## config.mk

```make
export PLATFORM = ihp-sg13g2
export DESIGN_NAME = slice_scheduler_flat
export DESIGN_NICKNAME = d
export VERILOG_FILES = /design/src/rtl/slice_scheduler_if.sv /design/src/rtl/slice_scheduler.sv /design/src/flat_wrapper.sv
export SDC_FILE = /design/constraint.sdc
export NUM_CORES = 1
export LEC_CHECK = 0
export CELL_PAD_IN_SITES_DETAIL_PLACEMENT = 1
export CELL_PAD_IN_SITES_GLOBAL_PLACEMENT = 2
export CORE_MARGIN = 17
export CORE_UTILIZATION = 35
export CTS_CLUSTER_SIZE = 4
export DETAILED_ROUTE_END_ITERATION = 16
export DONT_BUFFER_PORTS = 1
export PLACE_DENSITY_LB_ADDON = 0.05
export SLEW_MARGIN = 20
export SYNTH_ARGS = -nofsm -noshare
export SYNTH_HDL_FRONTEND = slang
export SYNTH_SLANG_ARGS = --single-unit
```

## constraint.sdc

```tcl
create_clock -name clk_in -period 1.1 [get_ports clk_in]
set_input_delay 0.22 -clock clk_in [delete_from_list [all_inputs] [get_ports clk_in]]
set_output_delay 0.22 -clock clk_in [all_outputs]
set_load 0.05 [all_outputs]
```

## src/rtl/slice_scheduler_if.sv

```systemverilog
`default_nettype none
// +------------------------------------------------------------------+
// | Module      : slice_scheduler_if                                 |
// | Description : Fetch and row handshakes between the slice         |
// |               scheduler, the frame manager and the HUB75 driver. |
// | Revision    : 1.0 - initial release                              |
// +------------------------------------------------------------------+
interface slice_scheduler_if #(
  parameter int THETA_W = 10,
  parameter int ADDR_W  = 5
);
  logic               fetch_req;
  logic [THETA_W-1:0] fetch_theta;
  logic               fetch_ack;
  logic               row_valid;
  logic               row_ready;
  logic [ADDR_W-1:0]  row_addr;

  // Scheduler side
  modport master (
    output fetch_req, fetch_theta, row_valid, row_addr,
    input  fetch_ack, row_ready
  );

  // Frame manager / HUB75 driver side
  modport slave (
    input  fetch_req, fetch_theta, row_valid, row_addr,
    output fetch_ack, row_ready
  );
endinterface
`default_nettype wire

```

## src/rtl/slice_scheduler.sv

```systemverilog
`default_nettype none
// +------------------------------------------------------------------+
// | Module      : slice_scheduler                                    |
// | Description : Tracks the angular slice index, fetches column     |
// |               data for each new slice and streams SCAN_RATE row  |
// |               addresses to the HUB75 driver. One slice may be    |
// |               queued while busy; newer slices replace it.        |
// | Option      : define SLICE_SCHEDULER_STATS_EN to build the       |
// |               slice/overrun counters (otherwise they read 0).    |
// | Revision    : 1.0 - initial release                              |
// +------------------------------------------------------------------+
module slice_scheduler #(
  parameter  int ROTATIONAL_RES = 1024,
  parameter  int SCAN_RATE      = 32,
  localparam int THETA_W        = $clog2(ROTATIONAL_RES),
  localparam int ADDR_W         = $clog2(SCAN_RATE)
) (
  input  wire                clk_in,
  input  wire                rst_in,
  input  wire  [THETA_W-1:0] dtheta_in,
  slice_scheduler_if.master  bus,
  output logic               busy,
  output logic [15:0]        overrun_count,
  output logic [15:0]        slice_count
);

  localparam logic [1:0] S_IDLE  = 2'd0;
  localparam logic [1:0] S_FETCH = 2'd1;
  localparam logic [1:0] S_SEND  = 2'd2;

  localparam logic [ADDR_W-1:0] ROW_LAST = ADDR_W'(SCAN_RATE - 1);

  logic [1:0]         state_q,         state_d;
  logic               fetch_req_q,     fetch_req_d;
  logic [THETA_W-1:0] fetch_theta_q,   fetch_theta_d;
  logic               row_valid_q,     row_valid_d;
  logic [ADDR_W-1:0]  row_addr_q,      row_addr_d;
  logic               pending_valid_q, pending_valid_d;
  logic [THETA_W-1:0] pending_theta_q, pending_theta_d;
  logic [THETA_W-1:0] prev_theta_q;

  logic change;
  logic slice_done;

  assign change     = (dtheta_in != prev_theta_q);
  assign slice_done = (state_q == S_SEND) && bus.row_ready && (row_addr_q == ROW_LAST);

  assign busy            = (state_q != S_IDLE);
  assign bus.fetch_req   = fetch_req_q;
  assign bus.fetch_theta = fetch_theta_q;
  assign bus.row_valid   = row_valid_q;
  assign bus.row_addr    = row_addr_q;

  // Next-state logic: slice sequencing plus the one-deep pending slot
  always_comb begin
    state_d         = state_q;
    fetch_req_d     = fetch_req_q;
    fetch_theta_d   = fetch_theta_q;
    row_valid_d     = row_valid_q;
    row_addr_d      = row_addr_q;
    pending_valid_d = pending_valid_q;
    pending_theta_d = pending_theta_q;

    case (state_q)
      S_IDLE: begin
        if (change) begin
          state_d       = S_FETCH;
          fetch_req_d   = 1'b1;
          fetch_theta_d = dtheta_in;
        end
      end
      S_FETCH: begin
        if (bus.fetch_ack) begin
          state_d     = S_SEND;
          fetch_req_d = 1'b0;
          row_valid_d = 1'b1;
          row_addr_d  = '0;
        end
      end
      S_SEND: begin
        if (bus.row_ready) begin
          if (row_addr_q == ROW_LAST) begin
            row_valid_d = 1'b0;
            // A change on the completing cycle beats whatever was queued
            if (change) begin
              state_d       = S_FETCH;
              fetch_req_d   = 1'b1;
              fetch_theta_d = dtheta_in;
            end else if (pending_valid_q) begin
              state_d       = S_FETCH;
              fetch_req_d   = 1'b1;
              fetch_theta_d = pending_theta_q;
            end else begin
              state_d = S_IDLE;
            end
          end else begin
            row_addr_d = row_addr_q + ADDR_W'(1);
          end
        end
      end
      default: begin
        state_d     = S_IDLE;
        fetch_req_d = 1'b0;
        row_valid_d = 1'b0;
      end
    endcase

    // Queue slices that arrive while busy; the newest one wins
    if (change && (state_q != S_IDLE)) begin
      pending_valid_d = 1'b1;
      pending_theta_d = dtheta_in;
    end
    // Completing a slice always consumes or supersedes the queued slot
    if (slice_done) begin
      pending_valid_d = 1'b0;
    end
  end

  // Scheduler state registers with synchronous active-low reset
  always_ff @(posedge clk_in) begin
    if (!rst_in) begin
      state_q         <= S_IDLE;
      fetch_req_q     <= 1'b0;
      fetch_theta_q   <= '0;
      row_valid_q     <= 1'b0;
      row_addr_q      <= '0;
      pending_valid_q <= 1'b0;
      pending_theta_q <= '0;
      prev_theta_q    <= '0;
    end else begin
      state_q         <= state_d;
      fetch_req_q     <= fetch_req_d;
      fetch_theta_q   <= fetch_theta_d;
      row_valid_q     <= row_valid_d;
      row_addr_q      <= row_addr_d;
      pending_valid_q <= pending_valid_d;
      pending_theta_q <= pending_theta_d;
      prev_theta_q    <= dtheta_in;
    end
  end

`ifdef SLICE_SCHEDULER_STATS_EN
  logic [15:0] slice_count_q,   slice_count_d;
  logic [15:0] overrun_count_q, overrun_count_d;
  logic        overrun;

  // A slice is dropped whenever a new one arrives while one is already queued
  assign overrun = change && (state_q != S_IDLE) && pending_valid_q;

  // Saturating statistics counters
  always_comb begin
    slice_count_d   = slice_count_q;
    overrun_count_d = overrun_count_q;
    if (slice_done && (slice_count_q != 16'hFFFF)) begin
      slice_count_d = slice_count_q + 16'd1;
    end
    if (overrun && (overrun_count_q != 16'hFFFF)) begin
      overrun_count_d = overrun_count_q + 16'd1;
    end
  end

  // Counter registers
  always_ff @(posedge clk_in) begin
    if (!rst_in) begin
      slice_count_q   <= '0;
      overrun_count_q <= '0;
    end else begin
      slice_count_q   <= slice_count_d;
      overrun_count_q <= overrun_count_d;
    end
  end

  assign slice_count   = slice_count_q;
  assign overrun_count = overrun_count_q;
`else
  assign slice_count   = 16'd0;
  assign overrun_count = 16'd0;
`endif

endmodule
`default_nettype wire
```

## src/flat_wrapper.sv

```systemverilog
// flat-port wrapper written by rule: the top's interface ports become plain ports
module slice_scheduler_flat 
#(
  parameter  int ROTATIONAL_RES = 1024,
  parameter  int SCAN_RATE      = 32,
  localparam int THETA_W        = $clog2(ROTATIONAL_RES),
  localparam int ADDR_W         = $clog2(SCAN_RATE)
)
  (clk_in, rst_in, dtheta_in, busy, overrun_count, slice_count, bus_fetch_req, bus_fetch_theta, bus_row_valid, bus_row_addr, bus_fetch_ack, bus_row_ready);
  slice_scheduler_if bus_i ();
  input  wire clk_in;
  input  wire rst_in;
  input  wire  [THETA_W-1:0] dtheta_in;
  output logic busy;
  output logic [15:0] overrun_count;
  output logic [15:0] slice_count;
  output wire logic [$bits(bus_i.fetch_req)-1:0] bus_fetch_req;
  output wire logic [$bits(bus_i.fetch_theta)-1:0] bus_fetch_theta;
  output wire logic [$bits(bus_i.row_valid)-1:0] bus_row_valid;
  output wire logic [$bits(bus_i.row_addr)-1:0] bus_row_addr;
  input wire logic [$bits(bus_i.fetch_ack)-1:0] bus_fetch_ack;
  input wire logic [$bits(bus_i.row_ready)-1:0] bus_row_ready;
  assign bus_fetch_req = bus_i.fetch_req;
  assign bus_fetch_theta = bus_i.fetch_theta;
  assign bus_row_valid = bus_i.row_valid;
  assign bus_row_addr = bus_i.row_addr;
  assign bus_i.fetch_ack = bus_fetch_ack;
  assign bus_i.row_ready = bus_row_ready;
  slice_scheduler #(.ROTATIONAL_RES(ROTATIONAL_RES), .SCAN_RATE(SCAN_RATE)) u_core (.clk_in(clk_in), .rst_in(rst_in), .dtheta_in(dtheta_in), .bus(bus_i), .busy(busy), .overrun_count(overrun_count), .slice_count(slice_count));
endmodule
```

Yosys cells after proc, flatten, opt, wreduce, memory -nomap -nowiden
Cells that the tools add are included.
- $add $sub $neg: 1
- equality and inequality tests: 10
- mux-type cells: 28
- bitwise logic cells: 2
- reductions and logical operators: 13
- operators with widths (kind ; count):
    10-bit two-way mux ; 5
    10-bit case mux with 2 select lines ; 1
    5-bit two-way mux ; 3
    4-bit AND reduction ; 3
    1-bit two-way mux ; 10
    2-bit two-way mux ; 5
    10-bit != test ; 1
    5-bit case mux with 2 select lines ; 1
    5-bit AND reduction ; 2
    2-bit != test, second input constant ; 4
    1-bit case mux with 3 select lines ; 2
    2-bit case mux with 3 select lines ; 1
    2-bit nonzero test ; 3
    5-bit by 1-bit adder with 5-bit output, second input constant ; 1
    5-bit equality test, second input constant ; 1
    1-bit logical AND ; 3
    3-bit by 1-bit != test with 1-bit output, second input constant ; 1
    2-bit by 1-bit equality test with 1-bit output, second input constant ; 1
    2-bit equality test, second input constant ; 1
    2-bit zero test ; 1
    2-bit by 1-bit != test with 1-bit output, second input constant ; 1
    1-bit inverter ; 2
    2-bit OR reduction ; 1
- register bits: 40
- input bits: 14
- word-level logic and storage cells: 62

Depth between registers and ports, before layout
Gate-level depths: netlist (run 1).
- word-level depth: 5
- depth in mapped cells: 8
- gate-level depth less buffers: 6

Worst setup path before layout (run 1)
No wires, ideal clock.
- path kind: flip-flop to flip-flop
- start: register u_core.row_addr_q[1], in the netlist u_core.bus.row_addr[1]
- end: register u_core.fetch_theta_q[0], in the netlist u_core.bus.fetch_theta[0]
- setup time: 119 ps
- arrival: 1229 ps
- required time: 981 ps
- setup slack: -248 ps
- cell stages (with the launch flop): 7
- clock period less this slack: 1348 ps
- cell sequence: dfrbpq_1 > and4_1 > nand3_1 > a221oi_1 > buf_4 > nor2b_1 > nor2_1
- word-level cells in the longest chain between the ends: 3
- RTL lines (item ; RTL line ; text):
    start: declaration ; slice_scheduler.sv:37 ; logic [ADDR_W-1:0] row_addr_q, row_addr_d;
    start signal: assignment ; slice_scheduler.sv:135 ; row_addr_q <= row_addr_d;
    5-bit equality test ; slice_scheduler.sv:82 ; if (row_addr_q == ROW_LAST) begin
    2-bit != test (no source line) ; -- ;
    5-bit AND reduction (no source line) ; -- ;
    end signal: assignment ; slice_scheduler.sv:133 ; fetch_theta_q <= fetch_theta_d;
    end: declaration ; slice_scheduler.sv:35 ; logic [THETA_W-1:0] fetch_theta_q, fetch_theta_d;
Every way passes these cells.
A chain may end at the register's enable or synchronous reset.

Worst setup path in the final report (run 1)
- start: register u_core.row_addr_q[3], in the netlist u_core.bus.row_addr[3]
- end: register u_core.fetch_theta_q[4], in the netlist u_core.bus.fetch_theta[4]
Same word-level chain as after synthesis.

==> results of run 1 <==
[flip-flops by register name, summed over array words and instances, names as in the netlist]
register and count:
u_core.bus.row_valid 1, u_core.state_q 2, u_core.bus.fetch_theta 10, u_core.bus.row_addr 5, u_core.bus.fetch_req 1, u_core.pending_valid_q 1
u_core.pending_theta_q 10, u_core.prev_theta_q 10
[final timing paths]
path                                    end  slack (ns)  cells after the start
hold reg to reg   u_core.pending_theta_q[0]        0.32                      2
setup / recovery  u_core.bus.fetch_theta[4]       -0.09                      7
hold / removal       u_core.prev_theta_q[2]        0.07                      1
setup reg to reg  u_core.bus.fetch_theta[4]       -0.09                      7
[timing repair]
action,CTS,global route
setup buffers,3,3
pin swaps,17,8
endpoints found under the setup margin,24,26
gates resized for setup,31,7
[through the flow]
stage               hold slack, ns  instance area, sq um  utilization [%]
floorplan                    0.284                  4230                -
global placement             0.299                  4230             42.1
detailed placement           0.297                  4230             42.1
CTS                         0.0577                  4580             45.6
global route                0.0366                  4630             46.1
finish                      0.0722                  4630             46.1
[metal layers]
metal | vias to the layer above | GRT usage (%) | wire, microns
Metal4 | 0 | 0 | 36
Metal2 | 637 | 12.5 | 3360
Metal1 | 826 | - | -
Metal3 | 10 | 9.86 | 3610
Metal5 | - | 0 | 0
[synth_stat cells, drive strengths merged (3+ instances only)]
cell type / n / area [sq um]
o21ai: 22 / 200
nor2b: 13 / 118
inv: 5 / 27.2
mux2: 10 / 181
xor2: 12 / 174
a21oi: 19 / 172
nor2: 26 / 189
nand2: 12 / 87.1
dfrbpq: 40 / 1960
and2: 11 / 99.8
nand3: 3 / 27.2
buf: 42 / 325
[cell families (layout without fill, tap and decap cells)]
family	Yosys count	in the layout
AOI/OAI and AO/OA	43	43
xor gates and xnor gates	12	12
buffers and inverters	47	52
DFF	40	40
muxes	10	10
other	2	72
and+or+nand+nor	74	74
[power groups by stage]
stage / clock [mW] / combinational, mW / sequential (mW)
finish: 0.718 / 0.474 / 2.22
global route: 0.821 / 0.522 / 2.22
CTS: 0.756 / 0.454 / 2.22
detailed placement: 0 / 0.414 / 2.24
global placement: 0 / 0.413 / 2.24
floorplan: 0 / 0.334 / 2.23
[cell type report]
type	instances	share of cell area, %
multi-input combinational	139	32.6
clock buffer	16	3.92
inverter	5	0.705
sequential	40	42.5
timing repair buffer	31	9.05
tie	72	11.3
==> run metrics, run 1 <==
multi-input logic area 1510 sq um; XOR/XNOR share of the synthesized area 4.71%; clock tree from TritonCTS built; #FFs+latches synth 40; vias in the first global route 1716; Crit path buffers/inverters 2; most common cell after layout, fill and taps aside tiehi; highest clock rate 838 MHz; PwrDens 736 nW/um^2; total number of H-tree levels 3; clock skew 0.00755 ns; fin cells 303; Reg clk slew, reported paths 0.04 ns; drt total wl 7010 microns; crit-path max cell delay 0.21 ns; sequential share of power 65.0%; most frequent cells in the layout 40 x tiehi, 36 x dfrbpq_1, 32 x tielo; worst slack, placed -0.264 ns; clk buf depth 2; number of DRC markers in iteration 0 50; failing checks negative setup slack; # diodes 0; die outline area 18700 sq um; gr usage total 5.52%; CP required 1.22 ns; Die X-Extent 137 microns; IO Pins 64; Synth Cell Area 3700 sq um; Startpoint Class flip-flop; DRC 0; CTS root buf buf_4; largest net degree at the start of global routing 23; total grt overflow 0; Detailed Routing Iterations Pass 1 4; row count 26; antenna-violating nets left 0; WL per Instance 23.1 microns; placed cell count 285; TritonCTS Buffers 9; fin crit share 108%; crit path kind reg -> reg; Leak 335 nW; min-delay src dtheta_in[2]; Distinct cells, synth 25; Overall Power 3.41 mW; Internal 2.65 mW; Total Neg Setup Slack -1.64 ns; gpl congestion 0.487; sequential-to-total area share from yosys stat 52.9%; Mapped Cells 228; CP delay by family, top simple AND/OR/NAND/NOR gates; # fillers 703; register area 1970 sq um; main combinational cell family by area after synthesis simple AND/OR/NAND/NOR gates; Fin. Hold Viols 0; mux contribution to synthesized area 4.90%; most used cell, CP buf_8; ys flop type dfrbpq_1; Net Sw Power 757 uW; CP Capture Type flip-flop; Area Growth Syn to Fin 25.1%; max cap viols 0; I/O Buffers 0; maximum fanout along the worst path 8; worst-margin pin slew 0.296 ns; Hold Crit Class in -> reg; Simple-Gate Fraction of Synth Area 16.8%; slowest CP cell a221oi_1; via count 1473; core area 10000 sq um; Well Taps 0; switch share 22.2%; synth warn 1; combinational power share 13.9%; DR vias/cell 4.86; NumNets Final 312; WP data arrival 1.31 ns; share of cells above drive strength 1 17.8%; RSZ-0062 raised after global routing true; clock sinks 40; Worst Setup SP u_core.bus.row_addr[3]; Clock power frac 21.1%; DP HPWL 5480 microns; max-fanout violation count 0; Compound-Gate Fraction of Synth Area 10.8%; Initial Util 36.8%; first-pass GRT wire length 11300 microns; Setup-failing EPs final 22; worst path cell trace and4_1 -> nand3_1 -> a221oi_1 -> buf_8 -> buf_8 -> nor2b_1 -> nor2_1; Die Y-Extent 137 microns; relative slew slack 88.2%; status complete, but fails checks; Clk Latency, worst-skew pair 0.23 ns; syn avg cell area 16.2 sq um; Worst VDD drop 5.14 mV; Max Slew Vio Count 0; FF-to-FF Start u_core.bus.row_addr[3]; Final min period 1.19 ns; worst setup margin -0.0933 ns; # hold bufs at CTS 0; antenna violations before repair 0
(Power assumes the default switching activity.)
==> inputs of run 2 (changes only) <==
- ABC_AREA: not set -> 1
- CORE_UTILIZATION: 35 -> 34
==> run metrics, run 2 <==
status complete, but fails checks; failing checks negative setup slack; Final min period 1.24 ns; ys flop type dfrbpq_1; Max Slew Vio Count 0; Fin. Hold Viols 0; DRC 0; R2R setup slack -0.14 ns; largest net degree at the start of global routing 34; antenna violations before repair 0; syn avg cell area 13.6 sq um; CP required 1.22 ns; Area Growth Syn to Fin 26.6%; clock tree from TritonCTS built; gpl congestion 0.494; row count 28; TritonCTS Buffers 9; IO Pins 64; core area 11500 sq um; #FFs+latches synth 40; total grt overflow 0; synth warn 1; antenna-violating nets left 0; number of DRC markers in iteration 0 55; sequential-to-total area share from yosys stat 48.6%; max cap viols 0; most frequent cells in the layout 46 x nand2_1, 45 x buf_1, 40 x tiehi; crit path kind reg -> reg; PwrDens 721 nW/um^2; # diodes 0; I/O Buffers 0; Worst VDD drop 7.61 mV; fin crit share 113%; via count 1812; Die Y-Extent 143 microns; largest cells by area after synthesis dfrbpq_1 49%, nand2_1 9.5%, buf_1 7.0%; Clk Latency, worst-skew pair 0.23 ns; WP data arrival 1.36 ns; WL per Instance 20.4 microns; NumNets Final 407; Mapped Cells 297; share of cells above drive strength 1 21.4%; Distinct cells, synth 23; Detailed Routing Iterations Pass 1 4; most common cell in the synthesized netlist nand2_1; post-synth top area share 48.6%; switch share 24.6%; Initial Util 35.1%; clock sinks 40; die outline area 20400 sq um; drt total wl 8130 microns; Clock power frac 20.0%; worst-margin pin slew 0.302 ns; worst setup margin -0.138 ns; first-pass GRT wire length 12400 microns; Reg clk slew, reported paths 0.05 ns; Hold Crit Class in -> reg; total number of H-tree levels 3; CTS root buf buf_4; RSZ-0062 raised after global routing true; maximum fanout along the worst path 8; max-fanout violation count 0; Startpoint Class flip-flop; most common cell after layout, fill and taps aside nand2_1; Overall Power 3.68 mW; Net Sw Power 907 uW; worst hold margin 0.0607 ns; sequential share of power 61.8%; combinational power share 18.3%; vias in the first global route 1997; Well Taps 0; clk buf depth 2; relative slew slack 87.9%; Synth Cell Area 4030 sq um; DR vias/cell 4.55; gr usage total 5.59%; Internal 2.78 mW; # hold bufs at CTS 0; largest area contributor in the netlist dfrbpq_1; CP Capture Type flip-flop; Setup-failing EPs final 27; clock skew 0.00626 ns; Die X-Extent 143 microns; DP HPWL 6230 microns; Synth top cells by count 53 x nand2_1, 40 x dfrbpq_1, 40 x inv_1; highest clock rate 808 MHz; Leak 382 nW
run 2: final timing paths:
| path | start | endpoint | depth (start not counted) |
|---|---|---|---|
| max | u_core.prev_theta_q[0] | u_core.bus.fetch_theta[0] | 10 |
| min | dtheta_in[5] | u_core.prev_theta_q[5] | 2 |
| max reg2reg | u_core.prev_theta_q[0] | u_core.bus.fetch_theta[0] | 10 |
| min reg2reg | u_core.pending_theta_q[4] | u_core.pending_theta_q[4] | 2 |
run 2: kinds of logic (layout without fill, tap and decap cells):
family | count (synthesis) | in the layout | synth area share (%)
AOI/OAI and AO/OA | 34 | 34 | 7.65
xor gates and xnor gates | 8 | 8 | 2.88
buffers and inverters | 84 | 115 | 13.9
DFF | 40 | 40 | 48.6
other | 2 | 72 | 0.360
and+or+nand+nor | 129 | 129 | 26.6
run 2: critical path: stages, from the launching register on:
cell	delay, ns
dfrbpq_2	0.20
nor2_2	0.04
nor2_2	0.06
nand2_2	0.05
nor2_2	0.07
nand3_1	0.14
o21ai_1	0.20
nand2b_2	0.16
buf_8	0.10
nand2_1	0.04
nor2b_1	0.07
run 2: routing by layer:
metal | vias to the layer above | track usage (%) | routed length, microns
Metal5 | - | 0 | 0
Metal4 | 0 | 0 | 43
Metal3 | 8 | 9.79 | 4070
Metal2 | 772 | 12.9 | 4020
Metal1 | 1032 | - | -
run 2: through the flow:
stage / std cells / TNS, ns / util, % / cell area, sq um / worst slack [ns]
floorplan: 367 / -0.760 / - / 4570 / -0.0743
global placement: 367 / -3.82 / 40.1 / 4600 / -0.228
detailed placement: 367 / -4.48 / 40.1 / 4600 / -0.227
CTS: 390 / -3.27 / 43.1 / 4950 / -0.176
global route: 398 / -5.98 / 44.5 / 5110 / -0.270
finish: 398 / -2.63 / 44.5 / 5110 / -0.138
run 2: cell type report:
type,instances,area [sq um]
tie cells,72,523
clock buffers,16,181
inverters,42,249
flip-flops and latches,40,1970
fillers,859,6380
repair buffers,57,546
multi-input cells,171,1640
run 2: timing repair:
item | CTS | global route
setup buffers | 7 | 9
setup endpoints to repair | 28 | 31
pin swaps | 6 | 12
resized for setup | 26 | 22
endpoints found under the hold margin | 0 | 0
run 2: power groups by stage:
stage | sequential (mW) | combinational, mW | clock [mW]
6_report | 2.28 | 0.673 | 0.735
5_1_grt | 2.29 | 0.748 | 0.830
2_1_floorplan | 2.32 | 0.462 | 0
3_5_place_dp | 2.30 | 0.594 | 0
4_1_cts | 2.27 | 0.637 | 0.770
3_3_place_gp | 2.30 | 0.594 | 0
==> inputs of run 3 (changes only) <==
- CORE_UTILIZATION: 34 -> 40
- CTS_CLUSTER_SIZE: 4 -> not set
- TNS_END_PERCENT: not set -> 30
- clock period: 1.1 -> 1.5 ns (I/O delays scaled with it)
==> run metrics, run 3 (synthesis gave the netlist of run 2 again) <==
die outline area 18100 sq um; PwrDens 557 nW/um^2; antenna violations before repair 0; most common cell after layout, fill and taps aside nand2_1; Detailed Routing Iterations Pass 1 4; WL per Instance 19.6 microns; worst-margin pin slew 0.270 ns; # diodes 0; core area 9810 sq um; CP Capture Type flip-flop; worst setup margin 0.152 ns; relative slew slack 89.2%; Die X-Extent 134 microns; min-delay src dtheta_in[1]; Startpoint Class flip-flop; drt total wl 6920 microns; clock skew 0.00392 ns; DP HPWL 5550 microns; DRC 0; Hold Crit Class in -> reg; maximum fanout along the worst path 8; clk buf depth 2; Setup-failing EPs final 0; total number of H-tree levels 3; Final min period 1.35 ns; row count 26; gr usage total 5.53%; IO Pins 64; Die Y-Extent 134 microns; number of DRC markers in iteration 0 42; Area Growth Syn to Fin 12.0%; worst hold margin 0.147 ns; Initial Util 41.1%; most frequent cells in the layout 53 x nand2_1, 40 x inv_1, 40 x dfrbpq_1, 40 x tiehi, 32 x tielo; fin crit share 89.8%; CP required 1.61 ns; largest net degree at the start of global routing 34; Reg clk slew, reported paths 0.04 ns; FF-to-FF Start u_core.prev_theta_q[3]; Clk Latency, worst-skew pair 0.23 ns; DR vias/cell 4.58; clock sinks 40; status finished, final reports clean; max-fanout violation count 0; Total Neg Setup Slack 0 ns; WP data arrival 1.45 ns; TritonCTS Buffers 9; Fin. Hold Viols 0; antenna-violating nets left 0; I/O Buffers 0; hold path depth 2; highest clock rate 742 MHz; Leak 309 nW; clock tree from TritonCTS built; CTS root buf buf_4; Worst VDD drop 5.38 mV; Max Slew Vio Count 0; Well Taps 0; first-pass GRT wire length 10700 microns; via count 1617; R2R setup slack 0.15 ns; gpl congestion 0.502; Hold Path End u_core.prev_theta_q[1]; share of cells above drive strength 1 8.22%; fin cells 353; crit path kind reg -> reg; Util after Layout 46.0%; worst slack, placed -0.0373 ns; Worst R2R Path Depth 10; NumNets Final 369; total grt overflow 0; max cap viols 0; RSZ-0062 raised after global routing false; vias in the first global route 1810; RR Endpoint u_core.pending_theta_q[4]; placed cell count 341
run 3: how the worst max path moves through the flow:
stage / end / cells past startpoint / slack, ns / from
4_1_cts: u_core.bus.fetch_theta[5] / 12 / 0.11 / u_core.prev_theta_q[3]
5_1_grt: u_core.bus.fetch_theta[1] / 12 / 0.004 / u_core.prev_theta_q[0]
2_1_floorplan: u_core.bus.fetch_theta[7] / 9 / 0.23 / u_core.bus.row_addr[0]
3_5_place_dp: u_core.bus.fetch_theta[5] / 13 / -0.04 / dtheta_in[3]
3_3_place_gp: u_core.bus.fetch_theta[5] / 13 / 0.02 / dtheta_in[3]
6_report: u_core.pending_theta_q[4] / 10 / 0.15 / u_core.prev_theta_q[3]
run 3: metrics by stage:
| step | area [sq um] | power, mW |
|---|---|---|
| finish | 4520 | 2.52 |
| global route | 4520 | 2.65 |
| CTS | 4490 | 2.55 |
| detailed placement | 4360 | 2.08 |
| global placement | 4360 | 2.07 |
| floorplan | 4540 | 2.03 |
run 3: power by group:
part	internal, mW	switching, mW
clock	0.220	0.237
sequential	1.58	0.109
combinational	0.122	0.251
run 3: layout make-up:
type	count	area, sq um
Timing Repair Buffer	19	174
Multi-Input combinational cell	171	1500
Clock buffer	9	131
Tie cell	72	523
Sequential cell	40	1960
Fill cell	743	5300
Inverter	42	232
run 3: per-layer routing:
metal	global-route usage [%]	vias to the layer above	routed length [microns]
Metal4	0	0	0
Metal5	0	-	0
Metal3	10.1	0	3590
Metal2	12.2	675	3330
Metal1	-	942	-
run 3: worst max-delay path: stages, from the launching register on:
cell	delay, ns
dfrbpq_1	0.18
nor2_1	0.04
nor2_1	0.07
nand2_1	0.07
nor2_2	0.09
nand3_1	0.17
buf_1	0.11
nand2_1	0.13
buf_1	0.21
o21ai_1	0.10
a21oi_1	0.07
run 3: timing repair:
action                                  4_1_cts  5_1_grt
setup buffers                                 0        3
hold buffers                                  0        0
resized for setup                             0        1
endpoints found under the setup margin        0        3
